File: src/rtl/voice_slot_sched_if.sv
// Handshake between the frame scheduler and the shared voice datapath.
// The scheduler drives start/voice; the datapath answers with done.
interface voice_slot_sched_if #(
  parameter int VW = 3
);
  logic          start;
  logic [VW-1:0] voice;
  logic          done;

  modport master (output start, output voice, input done);
  modport slave  (input start, input voice, output done);
endinterface

File: src/rtl/voice_slot_sched.sv
// Sample-frame scheduler: on every prescaler tick, walks the enabled voices in
// ascending order and hands each one to the shared datapath, one at a time.
module voice_slot_sched #(
  parameter int CLK_DIV = 1000,
  parameter int DIV_W   = 10,
  parameter int VOICES  = 8,
  parameter int VW      = 3
) (
  input  logic              clk,
  input  logic              clr,
  input  logic              en,
  input  logic [VOICES-1:0] voice_en,
  input  logic              ovr_clr,
  voice_slot_sched_if.master dp,
  output logic              sample_tick,
  output logic              busy,
  output logic              frame_done,
  output logic              overrun
);

  if (CLK_DIV < 2) begin : g_bad_div
    $error("voice_slot_sched: CLK_DIV must be >= 2");
  end
  if ((2 ** DIV_W) < CLK_DIV) begin : g_bad_div_w
    $error("voice_slot_sched: DIV_W too narrow for CLK_DIV");
  end
  if (VOICES < 2) begin : g_bad_voices
    $error("voice_slot_sched: VOICES must be >= 2");
  end
  if ((2 ** VW) < VOICES) begin : g_bad_vw
    $error("voice_slot_sched: VW too narrow for VOICES");
  end

  localparam logic [DIV_W-1:0] DIV_LAST = DIV_W'(CLK_DIV - 1);
  localparam logic [VW-1:0]    IDX_LAST = VW'(VOICES - 1);

  typedef enum logic [2:0] {
    IDLE,
    SCAN,
    ISSUE,
    WAIT,
    FIN
  } state_t;

  state_t            state;
  state_t            state_next;
  logic [DIV_W-1:0]  count;
  logic [VW-1:0]     idx;
  logic [VW-1:0]     idx_next;
  logic [VOICES-1:0] mask;
  logic [VOICES-1:0] mask_next;
  logic              overrun_set;

  assign sample_tick = en && (count == DIV_LAST);

  always_ff @(posedge clk) begin
    if (clr) begin
      count <= '0;
    end else if (en) begin
      if (count == DIV_LAST) begin
        count <= '0;
      end else begin
        count <= count + DIV_W'(1);
      end
    end
  end

  always_ff @(posedge clk) begin
    if (clr) begin
      state <= IDLE;
      idx   <= '0;
      mask  <= '0;
    end else begin
      state <= state_next;
      idx   <= idx_next;
      mask  <= mask_next;
    end
  end

  // The mask is captured once per frame so mid-frame VOICE_EN edits cannot
  // reorder or skip voices that are already being walked.
  always_comb begin
    state_next = state;
    idx_next   = idx;
    mask_next  = mask;
    unique case (state)
      IDLE: begin
        if (sample_tick) begin
          mask_next  = voice_en;
          idx_next   = '0;
          state_next = SCAN;
        end
      end
      SCAN: begin
        if (mask[idx]) begin
          state_next = ISSUE;
        end else if (idx == IDX_LAST) begin
          state_next = FIN;
        end else begin
          idx_next = idx + VW'(1);
        end
      end
      ISSUE: begin
        state_next = WAIT;
      end
      WAIT: begin
        if (dp.done) begin
          if (idx == IDX_LAST) begin
            state_next = FIN;
          end else begin
            idx_next   = idx + VW'(1);
            state_next = SCAN;
          end
        end
      end
      FIN: begin
        state_next = IDLE;
      end
      default: begin
        state_next = IDLE;
      end
    endcase
  end

  assign dp.start   = (state == ISSUE);
  assign dp.voice   = idx;
  assign busy       = (state != IDLE);
  assign frame_done = (state == FIN);

  // A tick landing on a running frame is dropped; flag it so software can see
  // the datapath is too slow for the sample rate.
  assign overrun_set = sample_tick && (state != IDLE);

  always_ff @(posedge clk) begin
    if (clr) begin
      overrun <= 1'b0;
    end else if (overrun_set) begin
      overrun <= 1'b1;
    end else if (ovr_clr) begin
      overrun <= 1'b0;
    end
  end

endmodule

File: src/flat_wrapper.sv
// flat-port wrapper written by rule: the top's interface ports become plain ports
module voice_slot_sched_flat 
#(
  parameter int CLK_DIV = 1000,
  parameter int DIV_W   = 10,
  parameter int VOICES  = 8,
  parameter int VW      = 3
)
  (clk, clr, en, voice_en, ovr_clr, sample_tick, busy, frame_done, overrun, dp_start, dp_voice, dp_done);
  voice_slot_sched_if #(.VW(VW)) dp_i ();
  input  logic clk;
  input  logic clr;
  input  logic en;
  input  logic [VOICES-1:0] voice_en;
  input  logic ovr_clr;
  output logic sample_tick;
  output logic busy;
  output logic frame_done;
  output logic overrun;
  output wire logic [$bits(dp_i.start)-1:0] dp_start;
  output wire logic [$bits(dp_i.voice)-1:0] dp_voice;
  input wire logic [$bits(dp_i.done)-1:0] dp_done;
  assign dp_start = dp_i.start;
  assign dp_voice = dp_i.voice;
  assign dp_i.done = dp_done;
  voice_slot_sched #(.CLK_DIV(CLK_DIV), .DIV_W(DIV_W), .VOICES(VOICES), .VW(VW)) u_core (.clk(clk), .clr(clr), .en(en), .voice_en(voice_en), .ovr_clr(ovr_clr), .dp(dp_i), .sample_tick(sample_tick), .busy(busy), .frame_done(frame_done), .overrun(overrun));
endmodule
File: config.mk
export PLATFORM = asap7
export DESIGN_NAME = voice_slot_sched_flat
export DESIGN_NICKNAME = d
export VERILOG_FILES = /design/src/rtl/voice_slot_sched_if.sv /design/src/rtl/voice_slot_sched.sv /design/src/flat_wrapper.sv
export SDC_FILE = /design/constraint.sdc
export NUM_CORES = 1
export LEC_CHECK = 0
export BUFFER_PORTS_ARGS = -buffer_cell BUFx2_ASAP7_75t_R
export CAP_MARGIN = 20
export CORE_ASPECT_RATIO = 0.7
export CORE_MARGIN = 1
export CORE_UTILIZATION = 45
export CORNER = WC
export DETAILED_ROUTE_END_ITERATION = 10
export PLACE_DENSITY_LB_ADDON = 0.05
export SKIP_CTS_REPAIR_TIMING = 1
export SLEW_MARGIN = 20
export SYNTH_ARGS = -nofsm -noshare
export SYNTH_HDL_FRONTEND = slang
export SYNTH_SLANG_ARGS = --single-unit
File: constraint.sdc
# times in ps, capacitances in fF
create_clock -name clk -period 905 [get_ports clk]
set_clock_uncertainty 20 [all_clocks]
set_input_delay 0 -clock clk [delete_from_list [all_inputs] [get_ports clk]]
set_output_delay 0 -clock clk [all_outputs]
set_load 2 [all_outputs]
Word level (Yosys, flattened, before mapping)
Index checks and enable logic that the tools add are counted.
Operators by class
  $add $sub $neg: 2
  magnitude comparators: 1
  equal/unequal tests: 10
  muxes and demuxes: 16
  reductions and logical operators: 9
Operator list (number)
  $mux W3: 9
  $pmux W3 S4: 1
  $add A10 B1 Y10 const B: 1
  $eq A10 B10 Y1 const B: 1
  $mux W10: 1
  $pmux W3 S3: 1
  $eq A3 B2 Y1 const B: 2
  $eq A3 B3 Y1 const B: 2
  $reduce_bool A3 Y1: 2
  $lt A3 B4 Y1 const B: 1
  $ne A2 B2 Y1 const B: 2
  $reduce_and A4 Y1: 1
  $add A3 B1 Y3 const B: 1
  $bmux W1 S3: 1
  $eq A3 B1 Y1 const B: 1
  $logic_not A3 Y1: 1
  $mux W1: 3
  $ne A3 B1 Y1 const B: 1
  $reduce_and A3 Y1: 1
  $logic_and A1 B1 Y1: 2
  $ne A2 B1 Y1 const B: 1
  $reduce_and A2 Y1: 1
  $reduce_bool A2 Y1: 1
Word-level totals
  bits in registers: 25
  input port bits: 13
  word-level logic and storage cells: 43

Depth between registers and ports, before layout
Gate-level depths: netlist of the first run.
  depth after elaboration: 4
  depth in mapped cells: 8

Worst setup path after synthesis of the first run
OpenSTA, ideal clock, no wires.
  path type: register -> register
  start point: register u_core.count[6]
  end point: register u_core.mask[7]
  library setup time: 27.3 ps
  arrival: 439.8 ps
  required time: 857.7 ps
  path slack: 417.9 ps
  stages on the path, launching flop included: 9
  period minus slack after synthesis: 487.1 ps
  cells stage by stage: DFFHQNx1 OR3x1 OR5x1 OR3x1 BUFx6f BUFx3 NAND2x1 OA211x2 BUFx3
Between the ends
  longest elaborated chain between the ends: 3
RTL lines
  start, declared: RTL line voice_slot_sched.sv:47  | logic [DIV_W-1:0] count;
  start signal, assigned: RTL line voice_slot_sched.sv:63  | count <= count + DIV_W'(1);
  $eq A10 B10 Y1: RTL line voice_slot_sched.sv:54  | assign sample_tick = en && (count == DIV_LAST);
  $logic_and A1 B1 Y1: RTL line voice_slot_sched.sv:54
  $reduce_and A2 Y1 (no line)
  end signal, assigned: RTL line voice_slot_sched.sv:76  | mask <= mask_next;
  end, declared: RTL line voice_slot_sched.sv:50  | logic [VOICES-1:0] mask;
Every way passes these cells.
A chain may end at the register's enable or synchronous reset.

Final worst setup path of the first run
  start point: register u_core.count[6]
  end point: register u_core.idx[1], in the netlist u_core.dp.voice[1]
Between the ends
  longest elaborated chain between the ends: 4
RTL lines
  $eq A10 B10 Y1: RTL line voice_slot_sched.sv:54
  $logic_and A1 B1 Y1: RTL line voice_slot_sched.sv:54
  $ne A2 B1 Y1 (no line)
  $reduce_and A4 Y1 (no line)
  end signal, assigned: RTL line voice_slot_sched.sv:75  | idx <= idx_next;
  end, declared: RTL line voice_slot_sched.sv:48  | logic [VW-1:0] idx;
Every way passes these cells.

==> results of run 1 <==
power by group through the flow:
stage / Combinational, uW / Sequential [uW] / Clock, uW
6_report: 7.36 / 26.9 / 11.2
5_1_grt: 7.72 / 26.9 / 11.8
4_1_cts: 5.91 / 26.9 / 11.4
3_5_place_dp: 5.88 / 28.0 / 0
3_3_place_gp: 5.89 / 28.0 / 0
2_1_floorplan: 4.81 / 27.7 / 0
sequential cells by signal, indices dropped and copies added (netlist names):
signal           flops
u_core.count        10
u_core.dp.voice      3
u_core.mask          8
u_core.overrun       1
u_core.state         3
worst reg2reg max path, delay by kind of cell (launching register included):
| family | cells | stage delay (ps) |
|---|---|---|
| AND/OR/NAND/NOR | 4 | 326 |
| flip-flops | 1 | 112 |
| AO/OA/AOI/OAI | 2 | 95 |
worst paths after layout:
kind	start	endpoint	slack [ps]	cells past startpoint
max reg2reg	u_core.count[6]	u_core.dp.voice[1]	335	6
min	ovr_clr	u_core.overrun	3	6
min reg2reg	u_core.count[2]	u_core.count[2]	76	2
max	u_core.count[6]	u_core.dp.voice[1]	335	6
final cells by class:
type | instances | area, um^2 | share of cell area, %
multi-input cells | 101 | 10.12 | 43.27
inverters | 13 | 0.5832 | 2.494
flip-flops and latches | 25 | 7.290 | 31.17
repair buffers | 54 | 3.937 | 16.83
well taps | 40 | 1.166 | 4.988
clock buffers | 4 | 0.2916 | 1.247
stage by stage:
step	total power (uW)	hold WS (ps)	utilization (%)	setup WS [ps]
6_report	45.41	2.551	55.69	335.4
5_1_grt	46.50	3.559	55.69	317.7
4_1_cts	44.16	-84.62	49.79	335.9
3_5_place_dp	33.86	10.06	49.10	344.1
3_3_place_gp	33.86	9.539	49.10	350.1
2_1_floorplan	32.55	-23.47	-	417.9
cells in the mapped netlist:
cell and n:
OR5x1 1, OR4x1 3, NAND2x2 1, BUFx6f 1, AND5x1 1, AO32x1 1, OA21x2 3, AND4x1 3
OAI21x1 4, BUFx2 5, DFFHQNx1 25, NAND2x1 20, AOI21x1 3, OR2x2 6, INVx2 1, OA211x2 8
XOR2x2 3, AO21x1 8, BUFx3 10, AOI221x1 1, INVx1 12, AND2x2 9, OR3x1 10, OA22x2 2
OAI22x1 2, AND3x1 12
logic make-up after synthesis:
family,Yosys count,synth area share (%)
AOI/OAI and AO/OA,32,18.89
buffers and inverters,29,10.16
DFF,25,37.62
xor gates and xnor gates,3,2.483
and+or+nand+nor,66,30.85
layer usage:
layer / GRT usage [%] / routed length [um]
M2: 13.79 / 150
M4: 2.359 / 28
M7: 0 / 0
M6: 0 / 0
M5: 1.153 / 8
M3: 8.951 / 147
==> impl_metrics.json, run 1 <==
{
  "initial_core_util_pct": 46.15,
  "placed_area_um2": 20.62,
  "worst-path-max-fanout": 17,
  "synth_top_area_cell": "DFFHQNx1",
  "powerDensity_mw_per_mm2": 1942,
  "fin_nets": 211,
  "wirelength_um": 334,
  "slew_headroom_pct": 31.14,
  "run_status": "finished clean",
  "dieArea_um2": 73.72,
  "max_stage_delay_ps": 120,
  "drv_slew": 0,
  "synth.top_cell.area_share_pct": 37.62,
  "setup_violations": 0,
  "hpwl_um": 227.8,
  "grt_max_degree": 21,
  "fin_area_um2": 23.39,
  "clockBufferDepth": 2,
  "numPortBuffers": 20,
  "num_vias": 1433,
  "pwr-share-clk_pct": 24.6,
  "synth_area_um2": 19.38,
  "fin_tns_setup_ps": 0,
  "drt_first_iter_violations": 22,
  "drv_cap": 0,
  "crit_family": "simple AND/OR/NAND/NOR gates",
  "insertion_delay_ps": 75,
  "track_usage_pct": 5.337,
  "pwr-share-seq_pct": 59.2,
  "clk_pin_slew_ps": 67,
  "layout_commonest_cell": "BUFx2",
  "cp_cell_sequence": "OR3x1, OR5x1, OR3x1, OAI21x1, AND4x1, OA21x2",
  "fp.dieH_um": 7.490,
  "switchingPower_uw": 11.46,
  "fin_crit_ps": 569.6,
  "drc": 0,
  "core_area_um2": 41.99,
  "n_fill_cell": 254,
  "dpl.cell_count": 199,
  "io_pins": 21,
  "gp_congestion": 0.5234,
  "htreeDepth": 1,
  "cts_buffers": 3,
  "hold_violations": 0,
  "firstDrtPassIters": 4,
  "crit_required_ps": 941,
  "switching_share_pct": 25.24,
  "layout-drive-gt1-share_pct": 46.19,
  "ys_warn_count": 1,
  "clock.fmax_mhz": 1756,
  "rsz0062_at_grt": "no",
  "grt_pass1_wl_um": 520,
  "row_count": 20,
  "tightest_slew_ps": 220.4,
  "grt_overflow_total": 0,
  "synth_nets": 168,
  "antenna_left": 0,
  "wl_per_cell_um": 1.409,
  "crit_top_cell": "OR3x1",
  "fin_crit_sh_pct": 62.94,
  "chipWidth_um": 9.843,
  "grt_pass1_vias": 1171,
  "area_growth_pct": 20.69,
  "layout_common_cells": "BUFx2 (58), DFFHQNx1 (25), NAND2x1 (20), INVx1 (12), AND3x1 (12)",
  "cts_tree": "done",
  "ys_ff_latch": 25,
  "ys_seq_area_share_pct": 37.62,
  "startpoint_type": "register",
  "critPathBufInv": 0,
  "netlist_instances": 155,
  "synth.avg_cell_area_um2": 0.1250,
  "netlist-cell-type-count": 26,
  "leakage_uw": 0.3185,
  "arrival_ps": 606,
  "antennaDiodeCount": 0,
  "peakVddDrop_mv": 0.6363,
  "synth_area_leaders": "DFFHQNx1 (38%), NAND2x1 (9.0%), AND3x1 (5.4%)",
  "root_buffer": "BUFx2",
  "combPwrFrac_pct": 16.2,
  "hp-class": "primary input to register",
  "routed_via_density": 6.046,
  "crit_path_end_kind": "register",
  "clock-sinks": 25,
  "fin_cells": 237,
  "intPower_uw": 33.64,
  "worst-setup-path-type": "register to register",
  "crit_slowest_cell": "OR3x1"
}
(Power assumes the default switching activity.)
==> run 2, diff against run 1 <==
- clock period: 905 -> 600 ps (I/O delays scaled with it)
==> run 2 against run 1 <==
- first-iteration DRC count is the same
- via count grew 3.6%
- register-to-register slack lost 250 ps
- maximum frequency grew 9.9%
- critical path type unchanged
- clock-buffer cell count is the same
- wire length shrank 0.60%
- die area is the same
- largest cell class unchanged
- critical path depth grew 1
- sequential power grew 51%
- sequential cell count is the same
==> impl_metrics.json, run 2 (synthesis gave the netlist of run 1 again) <==
{
  "insertion_delay_ps": 73,
  "tightest_slew_ps": 188.0,
  "crit_required_ps": 642,
  "dieArea_um2": 73.72,
  "chipWidth_um": 9.843,
  "firstDrtPassIters": 3,
  "antennaDiodeCount": 0,
  "worstHoldStart": "ovr_clr",
  "largest_reg_flops": 10,
  "hpwl_um": 230.6,
  "initial_core_util_pct": 46.15,
  "whs_ps": 4.429,
  "drv_slew": 0,
  "io_pins": 21,
  "clockBufferDepth": 2,
  "leakage_uw": 0.3200,
  "run_status": "finished clean",
  "clock-sinks": 25,
  "hold_violations": 0,
  "cts_tree": "done",
  "startpoint_type": "register",
  "crit_path_end_kind": "register",
  "drc": 0,
  "worst-setup-path-type": "register to register",
  "final_core_util_pct": 55.87,
  "drv_cap": 0,
  "setup_violations": 0,
  "fin_crit_sh_pct": 86.38,
  "top_register": "u_core.count",
  "layout-drive-gt1-share_pct": 46.46,
  "layout_commonest_cell": "BUFx2",
  "cts_buffers": 3,
  "grt_pass1_wl_um": 514,
  "routed_via_density": 6.239,
  "hp-class": "primary input to register",
  "clock.fmax_mhz": 1929,
  "track_usage_pct": 5.330,
  "critPathBufInv": 2,
  "area_growth_pct": 21.07,
  "crit_slowest_cell": "DFFHQNx1",
  "fin_nets": 212,
  "powerDensity_mw_per_mm2": 2899,
  "num_vias": 1485,
  "cp.depth": 7,
  "n_fill_cell": 230,
  "r2r-end": "u_core.mask[2]",
  "crit_family": "simple AND/OR/NAND/NOR gates",
  "fin_tns_setup_ps": 0,
  "root_buffer": "BUFx2",
  "htreeDepth": 1,
  "cp-startpoint": "u_core.count[6]",
  "grt_pass1_vias": 1199,
  "layout_common_cells": "BUFx2 (59), DFFHQNx1 (25), NAND2x1 (20), INVx1 (12), AND3x1 (12)",
  "timing.rr.start": "u_core.count[6]",
  "numPortBuffers": 20,
  "wirelength_um": 332,
  "cp_cell_sequence": "OR3x1, OR5x1, OR3x1, BUFx2, NAND2x1, OA211x2, BUFx2",
  "p_total_uw": 68.02,
  "gp_congestion": 0.5118,
  "r2r_slack_ps": 82,
  "reg.largest.list": "u_core.count x10, u_core.mask x8",
  "endpoint": "u_core.mask[2]",
  "clk_pin_slew_ps": 64,
  "worst-path-max-fanout": 16,
  "max_stage_delay_ps": 111,
  "wl_per_cell_um": 1.395,
  "drt_first_iter_violations": 22,
  "arrival_ps": 560,
  "slew_headroom_pct": 41.24,
  "fp.dieH_um": 7.490,
  "reg2reg_depth": 7,
  "row_count": 20,
  "grt_overflow_total": 0,
  "antenna_left": 0,
  "fin_crit_ps": 518.3,
  "grt_max_degree": 21,
  "core_area_um2": 41.99,
  "peakVddDrop_mv": 1.005,
  "rsz0062_at_grt": "no"
}
[run 2: cell type report]
| type | instances | area [um^2] | share of cell area (%) |
|---|---|---|---|
| Tap cell | 40 | 1.166 | 4.972 |
| Clock buffer | 4 | 0.2916 | 1.243 |
| Multi-Input combinational cell | 101 | 10.12 | 43.13 |
| Sequential cell | 25 | 7.290 | 31.08 |
| Inverter | 13 | 0.5832 | 2.486 |
| Timing Repair Buffer | 55 | 4.010 | 17.09 |
[run 2: how the worst min path moves through the flow]
stage	endpoint	slack, ps	depth (start not counted)
detailed placement	u_core.state[0]	9	2
finish	u_core.overrun	4	6
CTS	u_core.state[0]	-84	2
global route	u_core.overrun	3	6
global placement	u_core.state[0]	9	2
floorplan	u_core.state[0]	-23	1
[run 2: report_power, final]
part | leakage, uW | total, uW | internal (uW) | switching (uW)
sequential | 0.0633 | 40.5 | 39.5 | 0.897
combinational | 0.253 | 11.0 | 5.88 | 4.86
clock | 0.00377 | 16.5 | 5.31 | 11.2
[run 2: per-layer routing]
| metal | vias up | track usage, % | wire (um) |
|---|---|---|---|
| M1 | 609 | - | - |
| M7 | - | 0 | 0 |
| M3 | 64 | 9.122 | 150 |
| M4 | 14 | 2.304 | 22 |
| M6 | 0 | 0 | 0 |
| M2 | 798 | 13.33 | 151 |
| M5 | 0 | 1.499 | 8 |
[run 2: worst min-delay path, delay by kind of cell]
family	cells	cell delay, ps
AOI/OAI and AO/OA	1	10
and+or+nand+nor	1	27
buffers and inverters	4	91
[run 2: stage by stage]
step	cells	setup slack, ps	cell area, um^2
6_report	238	81.70	23.46
3_5_place_dp	200	109.2	20.69
2_1_floorplan	155	112.9	19.38
3_3_place_gp	200	120.4	20.69
5_1_grt	238	62.18	23.46
4_1_cts	204	104.1	20.98
==> run 3, diff against run 2 <==
- clock period: 600 -> 630 ps (I/O delays scaled with it)
==> run 3 against run 2 <==
- via count is 6.5% lower
- design area unchanged
- sequential share of layout area is the same
- hold slack got worse by 0.88 ps
- critical path depth unchanged
- non-clock buffer count is the same
- largest cell class unchanged
==> impl_metrics.json, run 3 (synthesis gave the netlist of run 1 again) <==
{
  "grt_overflow_total": 0,
  "clockBufferDepth": 2,
  "htreeDepth": 1,
  "startpoint_type": "register",
  "run_status": "finished clean",
  "final_core_util_pct": 55.87,
  "cts_tree": "done",
  "fin_crit_sh_pct": 82.70,
  "setup_violations": 0,
  "combPwrFrac_pct": 16.2,
  "cp-startpoint": "u_core.count[6]",
  "switching_share_pct": 24.48,
  "chipWidth_um": 9.843,
  "antenna_left": 0,
  "reg2reg_depth": 7,
  "layout_commonest_cell": "BUFx2",
  "drc": 0,
  "fin_tns_setup_ps": 0,
  "root_buffer": "BUFx2",
  "r2r-end": "u_core.mask[2]",
  "whs_path_depth": 6,
  "clk_pin_slew_ps": 64,
  "pwr-share-clk_pct": 23.9,
  "drv_cap": 0,
  "crit_path_end_kind": "register",
  "setup_ws_ps": 109.0,
  "rsz0062_at_grt": "no",
  "insertion_delay_ps": 73,
  "worst-setup-path-type": "register to register",
  "r2r_slack_ps": 109,
  "layout_common_cells": "BUFx2 (59), DFFHQNx1 (25), NAND2x1 (20), INVx1 (12), AND3x1 (12)",
  "fin_crit_ps": 521.0,
  "numPortBuffers": 20,
  "num_vias": 1388,
  "tightest_slew_ps": 192.3,
  "powerDensity_mw_per_mm2": 2744,
  "hpwl_um": 232.3,
  "antennaDiodeCount": 0,
  "dpl_worst_slack_ps": 137.3,
  "hp-class": "primary input to register",
  "gp_congestion": 0.5118,
  "fp.dieH_um": 7.490,
  "fin_nets": 212,
  "clock.fmax_mhz": 1919,
  "track_usage_pct": 5.302,
  "pwr-share-seq_pct": 59.9,
  "grt_pass1_vias": 1181,
  "row_count": 20,
  "wl_per_cell_um": 1.366,
  "largest_reg_flops": 10,
  "slew_headroom_pct": 39.89,
  "switchingPower_uw": 15.75,
  "dieArea_um2": 73.72,
  "grt_max_degree": 21,
  "hold_end": "u_core.overrun",
  "n_fill_cell": 240,
  "wirelength_um": 325,
  "grt_pass1_wl_um": 514,
  "drv_slew": 0,
  "timing.rr.start": "u_core.count[6]",
  "worst-path-max-fanout": 16,
  "peakVddDrop_mv": 0.9327,
  "area_growth_pct": 21.07,
  "arrival_ps": 560,
  "cts_buffers": 3,
  "reg.largest.list": "u_core.count x10, u_core.mask x8",
  "hold_violations": 0,
  "core_area_um2": 41.99,
  "worstHoldStart": "ovr_clr",
  "crit_required_ps": 669,
  "firstDrtPassIters": 3,
  "routed_via_density": 5.832,
  "layout-drive-gt1-share_pct": 46.46,
  "clock-sinks": 25,
  "intPower_uw": 48.29,
  "drt_first_iter_violations": 24,
  "top_register": "u_core.count",
  "io_pins": 21,
  "initial_core_util_pct": 46.15,
  "leakage_uw": 0.3200
}
-- run 3: worst max path at each step --
stage                endpoint  slack (ps)
6_report       u_core.mask[2]         109
5_1_grt        u_core.mask[6]          91
4_1_cts        u_core.mask[2]         132
3_5_place_dp   u_core.mask[2]         137
3_3_place_gp   u_core.mask[4]         150
2_1_floorplan  u_core.mask[7]         143
-- run 3: per-layer routing --
metal / wire (um) / vias up / track usage (%)
M3: 142 / 49 / 9.335
M4: 18 / 11 / 2.304
M2: 158 / 719 / 13.30
M1: - / 609 / -
M5: 6 / 0 / 1.096
M6: 0 / 0 / 0
M7: 0 / - / 0
-- run 3: metrics by stage --
step	instance area, um^2	total power, uW	std cells	hold WS, ps
floorplan	19.38	46.63	155	-23.47
global placement	20.69	48.55	200	9.333
detailed placement	20.69	48.54	200	9.059
CTS	20.98	62.73	204	-83.19
global route	23.46	66.42	238	0.9434
finish	23.46	64.36	238	3.547
-- run 3: cell type report --
class	count	area, um^2	area share, %
multi-input cells	101	10.12	43.13
flip-flops and latches	25	7.290	31.08
repair buffers	55	4.010	17.09
well taps	40	1.166	4.972
inverters	13	0.5832	2.486
clock buffers	4	0.2916	1.243
-- run 3: power by group through the flow --
stage          clock network (uW)  registers [uW]  logic [uW]
3_5_place_dp                    0            40.2        8.39
4_1_cts                      15.8            38.6        8.42
5_1_grt                      16.7            38.7        11.0
6_report                     15.4            38.6        10.4
3_3_place_gp                    0            40.1        8.41
2_1_floorplan                   0            39.8        6.81
-- run 3: critical path, stage by stage (launching register included) --
cell and delay [ps]:
DFFHQNx1 111, OR3x1 64, OR5x1 86, OR3x1 57, BUFx2 66, NAND2x1 31, OA211x2 43, BUFx2 27
